File: src/rtl/interrupt_pkg.sv
// Shared types and helpers for the interrupt controller: FSM states, the timer
// cause code and the cause-to-handler-vector mapping.
package interrupt_pkg;

    typedef enum logic [2:0] {
        IDLE,
        PENDING,
        TAKE,
        HANDLER,
        RETURN
    } irq_state_t;

    localparam int CAUSE_TIMER = 0;

    // Callers truncate the result to their PC width; 64-bit math then wraps correctly.
    function automatic logic [63:0] cause_to_vector(input logic [63:0] base,
                                                    input logic [63:0] stride,
                                                    input logic [7:0]  cause_code);
        return base + stride * {56'd0, cause_code};
    endfunction

endpackage

File: src/rtl/irq_priority_encoder.sv
// Combinational priority pick over {ext lines, timer}: bit 0 is the timer
// (lowest priority), bit i+1 is ext_irq[i], with ext_irq[0] the highest.
module irq_priority_encoder #(
    parameter int NUM_IRQ = 4,
    parameter int CAUSE_W = $clog2(NUM_IRQ + 1)
) (
    input  logic [NUM_IRQ:0]   req,
    output logic               any,
    output logic [CAUSE_W-1:0] cause
);

    always_comb begin
        any   = |req;
        cause = '0;
        // Scan downward so the lowest-numbered external line wins.
        for (int i = NUM_IRQ; i >= 1; i--) begin
            if (req[i]) begin
                cause = CAUSE_W'(i);
            end
        end
    end

endmodule

File: src/rtl/interrupt_controller.sv
// Takes the timer quantum-expiry or an external request at an instruction boundary,
// saves the PC, redirects fetch to the handler vector and restores it on iret.
module interrupt_controller
    import interrupt_pkg::*;
#(
    parameter int               NUM_IRQ       = 4,
    parameter int               PC_W          = 32,
    parameter logic [PC_W-1:0]  VECTOR_BASE   = 'h100,
    parameter int               VECTOR_STRIDE = 16,
    localparam int              CAUSE_W       = $clog2(NUM_IRQ + 1)
) (
    input  logic                clock,
    input  logic                reset,
    input  logic                sigint,
    input  logic [NUM_IRQ-1:0]  ext_irq,
    input  logic [NUM_IRQ-1:0]  irq_mask,
    input  logic                int_enable,
    input  logic                instr_boundary,
    input  logic [PC_W-1:0]     pc_current,
    input  logic                iret,
    output logic                pc_redirect_valid,
    output logic [PC_W-1:0]     pc_redirect,
    output logic [PC_W-1:0]     epc,
    output logic [CAUSE_W-1:0]  cause,
    output logic [NUM_IRQ-1:0]  ack_ext,
    output logic                in_handler,
    output logic                timer_stop,
    output logic                timer_reset
);

    irq_state_t          state_reg, state_next;
    logic [CAUSE_W-1:0]  cause_reg, cause_next;
    logic [PC_W-1:0]     epc_reg, epc_next;
    logic [PC_W-1:0]     pc_redirect_reg, pc_redirect_next;
    logic                redirect_valid_reg, redirect_valid_next;
    logic [NUM_IRQ-1:0]  ack_reg, ack_next;
    logic                in_handler_reg, in_handler_next;
    logic                timer_stop_reg, timer_stop_next;
    logic                timer_reset_reg, timer_reset_next;
    logic                guard_reg, guard_next;

    logic [NUM_IRQ:0]    req;
    logic                req_any;
    logic [CAUSE_W-1:0]  req_cause;

    // The timer needs one cycle after its reset pulse to drop sigint, hence the guard.
    assign req[0] = sigint & ~guard_reg;

    generate
        for (genvar gi = 0; gi < NUM_IRQ; gi++) begin : g_req
            assign req[gi+1] = ext_irq[gi] & irq_mask[gi];
        end
    endgenerate

    irq_priority_encoder #(
        .NUM_IRQ (NUM_IRQ),
        .CAUSE_W (CAUSE_W)
    ) u_prio (
        .req   (req),
        .any   (req_any),
        .cause (req_cause)
    );

    always_ff @(posedge clock or negedge reset) begin
        if (!reset) begin
            state_reg          <= IDLE;
            cause_reg          <= '0;
            epc_reg            <= '0;
            pc_redirect_reg    <= '0;
            redirect_valid_reg <= 1'b0;
            ack_reg            <= '0;
            in_handler_reg     <= 1'b0;
            timer_stop_reg     <= 1'b0;
            timer_reset_reg    <= 1'b0;
            guard_reg          <= 1'b0;
        end else begin
            state_reg          <= state_next;
            cause_reg          <= cause_next;
            epc_reg            <= epc_next;
            pc_redirect_reg    <= pc_redirect_next;
            redirect_valid_reg <= redirect_valid_next;
            ack_reg            <= ack_next;
            in_handler_reg     <= in_handler_next;
            timer_stop_reg     <= timer_stop_next;
            timer_reset_reg    <= timer_reset_next;
            guard_reg          <= guard_next;
        end
    end

    always_comb begin
        state_next          = state_reg;
        cause_next          = cause_reg;
        epc_next            = epc_reg;
        pc_redirect_next    = pc_redirect_reg;
        redirect_valid_next = 1'b0;
        ack_next            = '0;
        in_handler_next     = in_handler_reg;
        timer_stop_next     = timer_stop_reg;
        timer_reset_next    = 1'b0;
        guard_next          = 1'b0;

        case (state_reg)
            IDLE: begin
                if (int_enable && req_any) begin
                    state_next = PENDING;
                    cause_next = req_cause;
                end
            end
            PENDING: begin
                if (!int_enable || !req_any) begin
                    state_next = IDLE;
                end else begin
                    cause_next = req_cause;
                    if (instr_boundary) begin
                        epc_next   = pc_current;
                        state_next = TAKE;
                    end
                end
            end
            TAKE: begin
                pc_redirect_next    = PC_W'(cause_to_vector(64'(VECTOR_BASE),
                                                            64'(VECTOR_STRIDE),
                                                            8'(cause_reg)));
                redirect_valid_next = 1'b1;
                for (int i = 0; i < NUM_IRQ; i++) begin
                    ack_next[i] = (cause_reg == CAUSE_W'(i + 1));
                end
                timer_stop_next     = 1'b1;
                in_handler_next     = 1'b1;
                state_next          = HANDLER;
            end
            HANDLER: begin
                if (iret) begin
                    state_next = RETURN;
                end
            end
            RETURN: begin
                pc_redirect_next    = epc_reg;
                redirect_valid_next = 1'b1;
                timer_reset_next    = 1'b1;
                timer_stop_next     = 1'b0;
                in_handler_next     = 1'b0;
                guard_next          = 1'b1;
                state_next          = IDLE;
            end
            default: begin
                state_next = IDLE;
            end
        endcase
    end

    assign pc_redirect_valid = redirect_valid_reg;
    assign pc_redirect       = pc_redirect_reg;
    assign epc               = epc_reg;
    assign cause             = cause_reg;
    assign ack_ext           = ack_reg;
    assign in_handler        = in_handler_reg;
    assign timer_stop        = timer_stop_reg;
    assign timer_reset       = timer_reset_reg;

endmodule

File: config.mk
export PLATFORM = ihp-sg13g2
export DESIGN_NAME = interrupt_controller
export DESIGN_NICKNAME = d
export VERILOG_FILES = /design/src/rtl/interrupt_pkg.sv /design/src/rtl/irq_priority_encoder.sv /design/src/rtl/interrupt_controller.sv
export SDC_FILE = /design/constraint.sdc
export NUM_CORES = 1
export LEC_CHECK = 0
export BUFFER_PORTS_ARGS = -buffer_cell sg13g2_buf_2
export CAP_MARGIN = 10
export CORE_ASPECT_RATIO = 1.25
export CORE_MARGIN = 20
export CORE_UTILIZATION = 50
export CTS_CLUSTER_DIAMETER = 100
export DETAILED_ROUTE_END_ITERATION = 10
export PLACE_DENSITY_LB_ADDON = 0.3
export RECOVER_POWER = 50
export SYNTH_ARGS = -nofsm -noshare
export SYNTH_HDL_FRONTEND = slang
export SYNTH_SLANG_ARGS = --single-unit
export TNS_END_PERCENT = 100
File: constraint.sdc
create_clock -name clock -period 1.5 [get_ports clock]
set_clock_uncertainty 0.15 [all_clocks]
set_input_delay 0 -clock clock [delete_from_list [all_inputs] [get_ports clock]]
set_output_delay 0 -clock clock [all_outputs]
set_load 0.01 [all_outputs]
-- Yosys cells after proc, flatten, opt, wreduce, memory -nomap -nowiden
Index checks and enable logic that the tools add are counted.
- register bits: 77
- input port bits: 46
- reductions and logical operators: 12
- bitwise operators: 7
- muxes and demuxes: 17
- eq/ne operators: 12
- add/subtract/negate cells: 1
- operators by type and width (cell ; count):
    case mux 32 bit (2 select lines) ; 1
    2-to-1 mux 3 bit ; 10
    == test 3 x 2 -> 1 bit (second input constant) ; 4
    case mux 3 bit (4 select lines) ; 1
    adder 9 x 7 -> 10 bit (first input constant) ; 1
    AND reduction 3 bit ; 3
    == test 3 x 1 -> 1 bit (second input constant) ; 2
    == test 3 bit (second input constant) ; 2
    inequality test 2 bit (second input constant) ; 3
    case mux 3 bit (2 select lines) ; 1
    bitwise AND 1 bit ; 5
    OR reduction 5 bit ; 1
    2-to-1 mux 4 bit ; 1
    nonzero test 2 bit ; 2
    zero test 3 bit ; 1
    inequality test 3 bit (second input constant) ; 1
    zero test 1 bit ; 2
    2-to-1 mux 1 bit ; 2
    NOT 1 bit ; 2
    case mux 1 bit (2 select lines) ; 1
    OR reduction 2 bit ; 1
    logical AND 1 bit ; 1
    logical OR 1 bit ; 1

-- Depth between registers and ports, before layout
Gate-level depths: netlist (run 1).
- word-level depth: 7
- depth in mapped cells: 7

-- By module
Synthesis (run 1) repeated with hierarchy kept, for this count alone.
- cells, all modules: 271
- area, all modules: 5864.0 um^2
- modules (own cells, without submodules) (module ; times used ; area an instance (um^2) ; seq. area each (um^2) ; cells an instance):
    interrupt_controller ; 1 ; 5791.4 ; 3772.1 ; 263
    irq_priority_encoder ; 1 ; 72.6 ; 0.0 ; 8

-- Worst setup path after synthesis (run 1)
OpenSTA, ideal clock, no wires.
- kind: flip-flop to flip-flop
- start point: reg guard_reg
- end point: reg epc_reg[4], in the netlist epc[4]
- setup time: 0.122 ns
- slack: 0.371 ns
- clock period less this slack: 1.129 ns
- stages on the path, launching flop included: 7
- data arrival time: 0.857 ns
- path through: dfrbpq_1 > nand2b_1 > nand4_1 > nand2b_2 > buf_8 > buf_16 > mux2_1
- cells in the longest elaborated chain, start to end: 7
- RTL lines (item ; line ; RTL):
    from (decl) ; interrupt_controller.sv:40 ; logic guard_reg, guard_next;
    from (signal assigned) ; interrupt_controller.sv:86 ; guard_reg <= guard_next;
    NOT 1 bit ; interrupt_controller.sv:47 ; assign req[0] = sigint & ~guard_reg;
    bitwise AND 1 bit ; interrupt_controller.sv:47 ;
    OR reduction 5 bit ; irq_priority_encoder.sv:13 ; any = |req;
    zero test 1 bit ; interrupt_controller.sv:110 ; if (!int_enable || !req_any) begin
    logical OR 1 bit ; interrupt_controller.sv:110 ;
    NOT 1 bit (no line) ; -- ;
    AND reduction 3 bit (no line) ; -- ;
    to (signal assigned) ; interrupt_controller.sv:79 ; epc_reg <= epc_next;
    to (decl) ; interrupt_controller.sv:33 ; logic [PC_W-1:0] epc_reg, epc_next;
Every way passes these cells.
A chain may end at the register's enable or synchronous reset.

-- Final worst setup path (run 1)
- start point: reg state_reg[1]
- end point: reg epc_reg[1], in the netlist epc[1]
- cells in the longest elaborated chain, start to end: 2
- RTL lines (item ; line ; RTL):
    from (decl) ; interrupt_controller.sv:31 ; irq_state_t state_reg, state_next;
    from (signal assigned) ; interrupt_controller.sv:77 ; state_reg <= state_next;
    == test 3 x 1 -> 1 bit ; interrupt_controller.sv:102 ; case (state_reg)
    AND reduction 3 bit (no line) ; -- ;
Every way passes these cells.

==> results of run 1 <==
-- final cells by class --
cell class | instances | share of cell area
Clock buffer | 17 | 0.0495
Inverter | 38 | 0.0263
Clock inverter | 3 | 0.00206
Timing Repair Buffer | 202 | 0.257
Sequential cell | 77 | 0.476
Multi-Input combinational cell | 122 | 0.189
-- through the flow --
step / utilization / TNS (ns) / hold slack, ns / worst slack (ns)
5_1_grt: 0.731 / -0.00234 / 0.0484 / -0.00234
6_report: 0.731 / 0 / 0.0457 / 0.0360
2_1_floorplan: - / 0 / -0.0530 / 0.371
3_5_place_dp: 0.630 / 0 / 0.0434 / 0.175
3_3_place_gp: 0.630 / 0 / 0.0410 / 0.218
4_1_cts: 0.743 / 0 / 0.0227 / 0.0291
-- path summary, 6_finish.rpt --
| path | endpoint |
|---|---|
| setup / recovery | epc[1] |
| hold / removal | state_reg[1] |
| setup reg to reg | epc[1] |
| hold reg to reg | pc_redirect[8] |
| max in group asynchronous | pc_redirect[19] |
| min in group asynchronous | guard_reg |
-- kinds of logic (layout without fill, tap and decap cells) --
logic type | after synthesis | count (layout) | synth area share
DFF | 77 | 77 | 0.658
AOI/OAI and AO/OA | 53 | 53 | 0.0989
buffers and inverters | 53 | 260 | 0.0798
and+or+nand+nor | 36 | 36 | 0.0573
muxes | 33 | 33 | 0.105
-- routing by layer --
| metal | track usage | routed length [microns] | up-vias |
|---|---|---|---|
| Metal5 | 0 | 0 | - |
| Metal4 | 0.00147 | 247 | 0 |
| Metal3 | 0.107 | 4710 | 31 |
| Metal2 | 0.237 | 7690 | 1102 |
| Metal1 | - | - | 1342 |
-- worst reg2reg max path, stage delays in order, from the launching register on --
cell,delay [ns]
sg13g2_dfrbpq_1,0.23
sg13g2_nor2b_1,0.10
sg13g2_nand4_1,0.14
sg13g2_nand2b_2,0.18
sg13g2_mux2_2,0.16
sg13g2_dlygate4sd3_1,0.37
-- timing repair --
action | 4_1_cts | 5_1_grt
resized for setup | 0 | 1
setup buffers | 0 | 2
hold buffers | 50 | 0
hold endpoints to repair | 64 | 0
endpoints found under the setup margin | 0 | 3
-- where the power goes --
part	total, mW	internal (mW)	switching [mW]
combinational	1.87	0.938	0.934
clock	1.32	0.808	0.510
sequential	4.47	4.07	0.400
total	7.66	5.82	1.84
-- Yosys cell counts --
master	count	share of area
sg13g2_nand2_1	7	0.0089
sg13g2_a21o_1	4	0.0089
sg13g2_nand3_1	1	0.0016
sg13g2_mux2_1	30	0.095
sg13g2_a22oi_1	31	0.059
sg13g2_and3_1	2	0.0044
sg13g2_nor2_1	2	0.0025
sg13g2_nor2b_1	3	0.0048
sg13g2_buf_2	5	0.0079
sg13g2_nand2b_1	5	0.0079
sg13g2_buf_1	6	0.0076
sg13g2_buf_16	3	0.024
sg13g2_nand4_1	2	0.0038
sg13g2_a21oi_1	6	0.0095
sg13g2_a221oi_1	3	0.0076
sg13g2_o21ai_1	9	0.014
sg13g2_mux2_2	3	0.010
sg13g2_and2_1	7	0.011
sg13g2_inv_2	1	0.0013
sg13g2_inv_1	37	0.035
sg13g2_buf_8	1	0.0041
sg13g2_nand2b_2	1	0.0025
sg13g2_or2_1	4	0.0063
sg13g2_nor3_1	1	0.0016
sg13g2_dfrbpq_1	77	0.66
sg13g2_nor4_1	1	0.0019
==> impl_summary.log, run 1 <==
[metrics] final antenna diode count: 0
[metrics] Net count, final: 504
[metrics] H-tree Lvls: 4
[metrics] failing checks: fanout limit
[metrics] area of the die: 21,700 sq um
[metrics] aggregate global routing overflow: 0
[metrics] beginning of the worst hold path: instr_boundary
[metrics] worst max-slew margin expressed relative to the limit: 0.893
[metrics] core area: 10,800 sq um
[metrics] number of fillers in the final layout: 485
[metrics] Clock Sink Count: 77
[metrics] count of port buffers added during placement: 120
[metrics] Leak: 243 nW
[metrics] total cell area at the placement stage: 6820 sq um
[metrics] wire length of the first global-routing pass: 19,200 microns
[metrics] reg-to-reg slack, setup: 0.04 ns
[metrics] arrival time worst endpoint: 1.53 ns
[metrics] total area of multi-input combinational cells: 1500 sq um
[metrics] via count of the first global-routing pass: 2,614
[metrics] distinct cell type count of the synthesized netlist: 26
[metrics] sum of net half-perimeters after detailed placement: 9410 microns
[metrics] Avg Synthesized Cell Area: 22.7 sq um
[metrics] status: complete, but fails checks
[metrics] pins over their fanout limit: 1
[metrics] global-route total usage across every layer: 0.0831
[metrics] vias per cell: 5.39
[metrics] worst path bufs/invs: 1
[metrics] well-tap cell count: 0
[metrics] nets in the synthesized netlist: 298
[metrics] YS warnings: 1
[metrics] y dimension of the die: 160 microns
[metrics] Sequential cell area: 3770 sq um
[metrics] achievable frequency: 683 MHz
[metrics] via count: 2,475
[metrics] combined area of all synthesized cells: 5730 sq um
[metrics] Starting Density: 0.529
[metrics] worst r2r src: state_reg[1]
[metrics] clock-pin transition on the worst setup and hold timing paths: 0.03 ns
[metrics] total power per unit cell area: 967 nW/um^2
[metrics] startpoint of the worst setup timing path: state_reg[1]
[metrics] Crit path required time: 1.56 ns
[metrics] number of storage elements in the synthesis netlist: 77
[metrics] number of CTS-inserted buffers: 17
[metrics] Post-Syn Instances: 252
[metrics] kind of capture point of the worst setup path: flop
[metrics] crit-path leading delay family: simple AND/OR/NAND/NOR gates
[metrics] final design instance area without fill: 7920 sq um
[metrics] slowest stage delay, CP: 0.37 ns
[metrics] Avg WL per Cell: 27.5 microns
[metrics] total DRC errors in the routed layout: 0
[metrics] cell type of the slowest stage on the worst timing path: sg13g2_dlygate4sd3_1
[metrics] most common cell after layout, fill and taps aside: sg13g2_buf_1
[metrics] Post-Place Cells: 387
[metrics] Min-Delay Path Class: in2reg
[metrics] fin. max-slew vios: 0
[metrics] IO Pins: 121
[metrics] buffer depth of the longest clock path: 2
[metrics] final non-filler cell total: 459
[metrics] VDD IR max: 0.00706 V
[metrics] commonest cells after routing, fill and taps aside: 104 x sg13g2_buf_1, 77 x sg13g2_dfrbpq_1, 49 x sg13g2_dlygate4sd3_1, 46 x sg13g2_buf_2, 40 x sg13g2_inv_1
[metrics] chip width: 136 microns
[metrics] initial DRC count: 148
[metrics] total number of cells along the worst setup path: 5
[metrics] total power draw: 7.66 mW
[metrics] floorplan row count: 30
[metrics] clock period minus worst slack: 1.46 ns
[metrics] clock tree from TritonCTS: done
[metrics] Slew @ Worst Pin: 0.269 ns
[metrics] Detail Route Antenna Nets: 0
[metrics] area grow syn2layout: 38.3%
[metrics] worst path cell trace: nor2b_1 -> nand4_1 -> nand2b_2 -> mux2_2 -> dlygate4sd3_1
[metrics] setup violation total in the final timing report: 0
[metrics] Critical Setup Path Class: reg2reg
[metrics] kind of start point of the critical path: flop
[metrics] part of the Yosys area used for sequential elements: 0.658
[metrics] Cells on Worst Hold Path: 5
[metrics] Final Hold Violating Endpoints: 0
[metrics] share of cells above drive strength 1: 0.153
[metrics] number of antenna violations at the first check in global routing: 0
[metrics] largest fanout on the critical path: 7
[metrics] Worst R2R Path Depth: 5
[metrics] wire length reported by the detailed router: 12,600 microns
[metrics] GP Congestion: 0.521
[metrics] clock insertion delay at the later pin of the skew report: 0.33 ns
[metrics] max-capacitance violation count: 0
[metrics] CTS root buf: sg13g2_buf_4
[metrics] largest net degree at the start of global routing: 17
[metrics] post-route clock period utilization: 0.976
[metrics] DRT Pass-1 Iters: 4
Power figures use the tool's default switching activity.
==> run 2: changes to the inputs <==
--- a/config.mk
+++ b/config.mk
@@ -9,7 +9,7 @@
 export CAP_MARGIN = 10
 export CORE_ASPECT_RATIO = 1.25
 export CORE_MARGIN = 20
-export CORE_UTILIZATION = 50
+export CORE_UTILIZATION = 45
 export CTS_CLUSTER_DIAMETER = 100
 export DETAILED_ROUTE_END_ITERATION = 10
 export PLACE_DENSITY_LB_ADDON = 0.3
==> constraint.sdc (replaced) <==
create_clock -name clock -period 1.5 [get_ports clock]
set_clock_uncertainty 0.15 [all_clocks]
set_input_delay 0 -clock clock [delete_from_list [all_inputs] [get_ports clock]]
set_output_delay 0 -clock clock [all_outputs]
set_load 0.05 [all_outputs]
==> impl_summary.log, run 2 (same netlist as run 1, synthesis figures left out) <==
[metrics] global-route total usage across every layer: 0.0764 (was 0.0831)
[metrics] Post-Place Worst Slack: 0.199 ns (was 0.175 ns)
[metrics] Top cell by count, worst path: sg13g2_dlygate4sd3_1
[metrics] kind of capture point of the worst setup path: flop (unchanged)
[metrics] largest fanout on the critical path: 3 (was 7)
[metrics] initial DRC count: 113 (was 148)
[metrics] buffer depth of the longest clock path: 2 (unchanged)
[metrics] share of cells above drive strength 1: 0.211 (was 0.153)
[metrics] Slew @ Worst Pin: 0.239 ns (was 0.269 ns)
[metrics] number of fillers in the final layout: 594 (was 485)
[metrics] clock-pin transition on the worst setup and hold timing paths: 0.03 ns (about the same)
[metrics] reg-to-reg slack, setup: 0.12 ns (was 0.04 ns)
[metrics] DRT Pass-1 Iters: 4 (unchanged)
[metrics] H-tree Lvls: 4 (unchanged)
[metrics] sum of net half-perimeters after detailed placement: 9530 microns (was 9410 microns)
[metrics] chip width: 141 microns (was 136 microns)
[metrics] kind of start point of the critical path: input port (was flop)
[metrics] Cells on Worst Hold Path: 3 (was 5)
[metrics] Starting Density: 0.472 (was 0.529)
[metrics] arrival time worst endpoint: 1.50 ns (was 1.53 ns)
[metrics] Critical Setup Path Class: in2reg (was reg2reg)
[metrics] setup_tns: 0 ns (unchanged)
[metrics] final antenna diode count: 0 (unchanged)
[metrics] Final Hold Violating Endpoints: 0 (unchanged)
[metrics] number of CTS-inserted buffers: 17 (unchanged)
[metrics] final critical-path setup slack: 0.0568 ns (was 0.0360 ns)
[metrics] worst flop-to-flop path endpoint: cause[1] (was epc[1])
[metrics] Hold Slack: 0.0768 ns (was 0.0457 ns)
[metrics] Min-Delay Path Class: in2reg (unchanged)
[metrics] Metal2 Routed Length: 7380 microns (was 7690 microns)
[metrics] Crit path required time: 1.56 ns (about the same)
[metrics] Net count, final: 505 (was 504)
[metrics] cell type of the slowest stage on the worst timing path: sg13g2_dlygate4sd3_1 (unchanged)
[metrics] startpoint of the worst setup timing path: ext_irq[0] (was state_reg[1])
[metrics] total power per unit cell area: 1130 nW/um^2 (was 967 nW/um^2)
[metrics] achievable frequency: 693 MHz (was 683 MHz)
[metrics] sum of Metal3 wire segment lengths after detailed routing: 4890 microns (was 4710 microns)
[metrics] fin. max-slew vios: 0 (unchanged)
[metrics] IO Pins: 121 (unchanged)
[metrics] Worst R2R Path Depth: 5 (unchanged)
[metrics] Detail Route Antenna Nets: 0 (unchanged)
[metrics] setup violation total in the final timing report: 0 (unchanged)
[metrics] max-capacitance violation count: 0 (unchanged)
[metrics] worst max-slew margin expressed relative to the limit: 0.905 (was 0.893)
[metrics] clock tree from TritonCTS: done (unchanged)
[metrics] largest net degree at the start of global routing: 17 (unchanged)
[metrics] CTS root buf: sg13g2_buf_4 (unchanged)
[metrics] slowest stage delay, CP: 0.40 ns (was 0.37 ns)
[metrics] post-route clock period utilization: 0.962 (was 0.976)
[metrics] clock insertion delay at the later pin of the skew report: 0.33 ns (about the same)
[metrics] via count of the first global-routing pass: 2,723 (was 2,614)
[metrics] status: complete, but fails checks (unchanged)
[metrics] pins over their fanout limit: 1 (unchanged)
[metrics] via count: 2,525 (was 2,475)
[metrics] vias per cell: 5.49 (was 5.39)
[metrics] GP Congestion: 0.525 (was 0.521)
[metrics] commonest cells after routing, fill and taps aside: 80 x sg13g2_buf_1, 77 x sg13g2_dfrbpq_1, 75 x sg13g2_buf_2, 47 x sg13g2_dlygate4sd3_1, 40 x sg13g2_inv_1 (was 104 x sg13g2_buf_1, 77 x sg13g2_dfrbpq_1, 49 x sg13g2_dlygate4sd3_1, 46 x sg13g2_buf_2, 40 x sg13g2_inv_1)
[metrics] floorplan row count: 32 (was 30)
[metrics] wire length of the first global-routing pass: 19,500 microns (was 19,200 microns)
[metrics] setup repair after global routing missed its margin: false
[metrics] Avg WL per Cell: 27.4 microns (was 27.5 microns)
[metrics] area grow syn2layout: 38.4% (was 38.3%)
[metrics] clock period minus worst slack: 1.44 ns (was 1.46 ns)
[metrics] Leak: 323 nW (was 243 nW)
[metrics] failing checks: fanout limit (unchanged)
[metrics] worst r2r src: state_reg[1] (unchanged)
[metrics] wire length reported by the detailed router: 12,600 microns (about the same)
[metrics] worst path cell trace: dlygate4sd3_1 -> buf_2 -> nand2_1 -> dlygate4sd3_1 -> nand2_1 -> o21ai_1 -> dlygate4sd3_1 (was nor2b_1 -> nand4_1 -> nand2b_2 -> mux2_2 -> dlygate4sd3_1)
[metrics] VDD IR max: 0.0118 V (was 0.00706 V)
[metrics] most common cell after layout, fill and taps aside: sg13g2_buf_1 (unchanged)
[metrics] aggregate global routing overflow: 0 (unchanged)
[metrics] final non-filler cell total: 460 (was 459)
[metrics] Post-CTS Setup Repair Bufs: 0 (unchanged)
[metrics] amount of wire on Metal4 after detailed routing: 322 microns (was 247 microns)
[metrics] core area: 12,100 sq um (was 10,800 sq um)
[metrics] Clock Sink Count: 77 (unchanged)
[metrics] total DRC errors in the routed layout: 0 (unchanged)
[metrics] y dimension of the die: 166 microns (was 160 microns)
[metrics] Post-Place Cells: 392 (was 387)
[metrics] Setup crit end: cause[1] (was epc[1])
[metrics] well-tap cell count: 0 (unchanged)
[metrics] count of port buffers added during placement: 120 (unchanged)
[metrics] area of the die: 23,400 sq um (was 21,700 sq um)
[metrics] final cell utilization of the core: 0.654 (was 0.731)
[metrics] number of antenna violations at the first check in global routing: 0 (unchanged)
run 2: changes by cell type in the layout (fill, tap and decap cells not counted):
cell / before / now
sg13g2_buf_1: 104 / 80
sg13g2_buf_2: 46 / 75
sg13g2_buf_8: 18 / 16
sg13g2_dlygate4sd3_1: 49 / 47
run 2: area by class of cell:
cell class              instances  area [sq um]  share of cell area
flip-flops and latches         77          3770               0.476
repair buffers                203          2040               0.258
multi-input cells             122          1500               0.189
clock buffers                  17           392              0.0494
inverters                      38           209              0.0263
clock inverters                 3          16.3             0.00206
run 2: worst min path at each step:
stage | from | to | slack (ns)
6_report | pc_current[24] | epc[24] | 0.08
5_1_grt | pc_current[19] | epc[19] | 0.05
4_1_cts | irq_mask[0] | cause[0] | 0.005
3_5_place_dp | pc_current[8] | epc[8] | 0.04
3_3_place_gp | pc_current[23] | epc[23] | 0.04
2_1_floorplan | reset | ack_ext[0] | -0.05
run 2: critical path, delay by kind of cell:
| kind | cells | cell delay, ns |
|---|---|---|
| AO/OA/AOI/OAI | 1 | 0.12 |
| buffers and inverters | 4 | 1.24 |
| AND/OR/NAND/NOR | 2 | 0.14 |
run 2: through the flow:
step	cell area (sq um)	total power, mW
floorplan	5730	6.71
global placement	6820	7.68
detailed placement	6840	7.75
CTS	8030	9.18
global route	7930	9.38
finish	7930	8.97
run 2: layer usage:
metal | track usage | vias to the layer above | share of wire
Metal5 | 0 | - | 0
Metal4 | 0.00117 | 0 | 0.026
Metal3 | 0.105 | 63 | 0.39
Metal2 | 0.211 | 1127 | 0.59
Metal1 | - | 1335 | -
run 2: what timing repair did:
| item | CTS | global route |
|---|---|---|
| setup endpoints to repair | 0 | 1 |
| hold buffers | 48 | 0 |
| endpoints found under the hold margin | 46 | 0 |
| gates resized for setup | 0 | 1 |
run 2: report_power, final:
group          internal [mW]  total [mW]  switching, mW
clock network          0.808        1.31          0.504
registers               4.07        4.47          0.403
logic                  0.973        3.18           2.21
==> run 3: changes to the inputs <==
--- a/config.mk
+++ b/config.mk
@@ -10,6 +10,7 @@
 export CORE_ASPECT_RATIO = 1.25
 export CORE_MARGIN = 20
 export CORE_UTILIZATION = 45
+export CTS_BUF_LIST = sg13g2_buf_16
 export CTS_CLUSTER_DIAMETER = 100
 export DETAILED_ROUTE_END_ITERATION = 10
 export PLACE_DENSITY_LB_ADDON = 0.3
==> constraint.sdc (replaced) <==
create_clock -name clock -period 1.85 [get_ports clock]
set_clock_uncertainty 0.15 [all_clocks]
set_input_delay 0 -clock clock [delete_from_list [all_inputs] [get_ports clock]]
set_output_delay 0 -clock clock [all_outputs]
set_load 0.05 [all_outputs]
==> impl_summary.log, run 3 (same netlist as run 1, synthesis figures left out) <==
[metrics] total DRC errors in the routed layout: 0 (unchanged)
[metrics] largest fanout on the critical path: 4 (was 3)
[metrics] total power per unit cell area: 980 nW/um^2 (was 1130 nW/um^2)
[metrics] Switching Fraction: 0.330 (was 0.348)
[metrics] Starting Density: 0.472 (unchanged)
[metrics] aggregate global routing overflow: 0 (unchanged)
[metrics] core area: 12,100 sq um (unchanged)
[metrics] GP Congestion: 0.523 (was 0.525)
[metrics] status: complete, but fails checks (unchanged)
[metrics] number of antenna violations at the first check in global routing: 0 (unchanged)
[metrics] final antenna diode count: 0 (unchanged)
[metrics] area grow syn2layout: 42.7% (was 38.4%)
[metrics] Post-CTS Setup Repair Bufs: 0 (unchanged)
[metrics] count of port buffers added during placement: 120 (unchanged)
[metrics] via count: 2,510 (was 2,525)
[metrics] Avg WL per Cell: 27.9 microns (was 27.4 microns)
[metrics] achievable frequency: 633 MHz
[metrics] endpoint of the worst hold path: state_reg[1] (was epc[24])
[metrics] worst r2r src: guard_reg (was state_reg[1])
[metrics] Post-Place Cells: 387 (was 392)
[metrics] most common cell after layout, fill and taps aside: sg13g2_buf_1 (unchanged)
[metrics] commonest cells after routing, fill and taps aside: 103 x sg13g2_buf_1, 77 x sg13g2_dfrbpq_1, 47 x sg13g2_buf_2, 45 x sg13g2_dlygate4sd3_1, 40 x sg13g2_inv_1 (was 80 x sg13g2_buf_1, 77 x sg13g2_dfrbpq_1, 75 x sg13g2_buf_2, 47 x sg13g2_dlygate4sd3_1, 40 x sg13g2_inv_1)
[metrics] IO Pins: 121 (unchanged)
[metrics] portion of total power attributed to sequential cells: 0.453 (was 0.499)
[metrics] H-tree Lvls: 4 (unchanged)
[metrics] count of hold buffers inserted by post-cts repair: 45 (was 48)
[metrics] share of cells above drive strength 1: 0.153 (was 0.211)
[metrics] wire length reported by the detailed router: 12,600 microns (about the same)
[metrics] share of power burned in the clock network: 0.231 (was 0.146)
[metrics] post-route clock period utilization: 0.853
[metrics] setup repair after global routing missed its margin: false (unchanged)
[metrics] vias per cell: 5.55 (was 5.49)
[metrics] max-capacitance violation count: 0 (unchanged)
[metrics] final non-filler cell total: 452 (was 460)
[metrics] final cell utilization of the core: 0.674 (was 0.654)
[metrics] final design instance area without fill: 8180 sq um (was 7930 sq um)
[metrics] number of cells upsized or downsized after cts: 0 (unchanged)
[metrics] arrival time worst endpoint: 1.52 ns (was 1.50 ns)
[metrics] setup violation total in the final timing report: 0 (unchanged)
[metrics] well-tap cell count: 0 (unchanged)
[metrics] initial DRC count: 89 (was 113)
[metrics] total cell area at the placement stage: 6790 sq um (was 6840 sq um)
[metrics] Top cell by count, worst path: sg13g2_dlygate4sd3_1 (unchanged)
[metrics] setup_tns: 0 ns (unchanged)
[metrics] fin. max-slew vios: 0 (unchanged)
[metrics] Net count, final: 497 (was 505)
[metrics] clock-pin transition on the worst setup and hold timing paths: 0.02 ns (was 0.03 ns)
[metrics] kind of capture point of the worst setup path: flop (unchanged)
[metrics] VDD IR max: 0.0106 V (was 0.0118 V)
[metrics] reported net switching power: 2.65 mW (was 3.12 mW)
[metrics] Post-Place Worst Slack: 0.437 ns (was 0.199 ns)
[metrics] Leak: 319 nW (was 323 nW)
[metrics] Detail Route Antenna Nets: 0 (unchanged)
[metrics] y dimension of the die: 166 microns (unchanged)
[metrics] buffer depth of the longest clock path: 2 (unchanged)
[metrics] number of fillers in the final layout: 570 (was 594)
[metrics] cell type of the slowest stage on the worst timing path: sg13g2_dlygate4sd3_1 (unchanged)
[metrics] Hold Slack: 0.00847 ns (was 0.0768 ns)
[metrics] final critical-path setup slack: 0.271 ns (was 0.0568 ns)
[metrics] Worst R2R Path Depth: 6 (was 5)
[metrics] clock tree from TritonCTS: done (unchanged)
[metrics] largest net degree at the start of global routing: 17 (unchanged)
[metrics] total power draw: 8.01 mW (was 8.97 mW)
[metrics] area of the die: 23,400 sq um (unchanged)
[metrics] Logic pwr share: 0.316 (was 0.355)
[metrics] beginning of the worst hold path: instr_boundary (was pc_current[24])
[metrics] via count of the first global-routing pass: 2,615 (was 2,723)
[metrics] kind of start point of the critical path: input port (unchanged)
[metrics] chip width: 141 microns (unchanged)
[metrics] CTS root buf: sg13g2_buf_16 (was sg13g2_buf_4)
[metrics] Min-Delay Path Class: in2reg (unchanged)
[metrics] number of CTS-inserted buffers: 17 (unchanged)
[metrics] floorplan row count: 32 (unchanged)
[metrics] worst flop-to-flop path endpoint: cause[0] (was cause[1])
[metrics] failing checks: fanout limit (unchanged)
[metrics] reg-to-reg slack, setup: 0.30 ns (was 0.12 ns)
[metrics] Sequential cell area: 3770 sq um (unchanged)
[metrics] Final Hold Violating Endpoints: 0 (unchanged)
[metrics] wire length of the first global-routing pass: 19,100 microns (was 19,500 microns)
[metrics] global-route total usage across every layer: 0.0751 (was 0.0764)
[metrics] total area of multi-input combinational cells: 1500 sq um (unchanged)
[metrics] pins over their fanout limit: 1 (unchanged)
[metrics] Cells on Worst Hold Path: 4 (was 3)
[metrics] worst max-slew margin expressed relative to the limit: 0.902 (was 0.905)
[metrics] slowest stage delay, CP: 0.38 ns (was 0.40 ns)
[metrics] Clock Sink Count: 77 (unchanged)
[metrics] sum of net half-perimeters after detailed placement: 9390 microns (was 9530 microns)
[metrics] clock insertion delay at the later pin of the skew report: 0.21 ns (was 0.33 ns)
[metrics] internal power summed over all cells: 5.37 mW (was 5.85 mW)
[metrics] Crit path required time: 1.79 ns (was 1.56 ns)
[metrics] worst path cell trace: dlygate4sd3_1 -> buf_2 -> nand2_1 -> a22oi_1 -> a21o_1 -> dlygate4sd3_1 -> a21oi_1 -> dlygate4sd3_1 (was dlygate4sd3_1 -> buf_2 -> nand2_1 -> dlygate4sd3_1 -> nand2_1 -> o21ai_1 -> dlygate4sd3_1)
[metrics] Slew @ Worst Pin: 0.246 ns (was 0.239 ns)
[metrics] Critical Setup Path Class: in2reg (unchanged)
[metrics] DRT Pass-1 Iters: 4 (unchanged)
[metrics] clock period minus worst slack: 1.58 ns
==> run 3: worst max path at each step <==
stage	from	endpoint	slack, ns
floorplan	guard_reg	epc[4]	0.56
global placement	state_reg[2]	epc[1]	0.52
detailed placement	state_reg[1]	pc_redirect[13]	0.44
CTS	ext_irq[3]	cause[0]	0.33
global route	ext_irq[3]	cause[0]	0.23
finish	ext_irq[3]	cause[0]	0.27
==> run 3: final cells by class <==
cell class | instances | share of cell area
flip-flops and latches | 77 | 0.461
repair buffers | 195 | 0.233
clock inverters | 3 | 0.00200
clock buffers | 17 | 0.0943
inverters | 38 | 0.0255
multi-input cells | 122 | 0.183
==> run 3: routing by layer <==
| layer | track usage | wire (microns) | vias up | share of wire |
|---|---|---|---|---|
| Metal5 | 0 | 0 | - | 0 |
| Metal4 | 0 | 245 | 0 | 0.019 |
| Metal3 | 0.101 | 4800 | 40 | 0.38 |
| Metal2 | 0.213 | 7550 | 1145 | 0.60 |
| Metal1 | - | - | 1325 | - |
==> run 3: power groups by stage <==
| stage | registers, mW | clock network, mW | logic [mW] |
|---|---|---|---|
| 6_report | 3.63 | 1.85 | 2.53 |
| 5_1_grt | 3.70 | 1.94 | 2.69 |
| 4_1_cts | 3.65 | 1.88 | 2.72 |
| 3_5_place_dp | 3.66 | 0 | 2.63 |
| 3_3_place_gp | 3.64 | 0 | 2.60 |
| 2_1_floorplan | 4.77 | 0 | 0.674 |
==> run 3: worst max-delay path: cells and delay by family <==
kind | cells | cell delay [ns]
compound gates | 3 | 0.25
buf+inv | 4 | 1.20
simple gates | 1 | 0.06
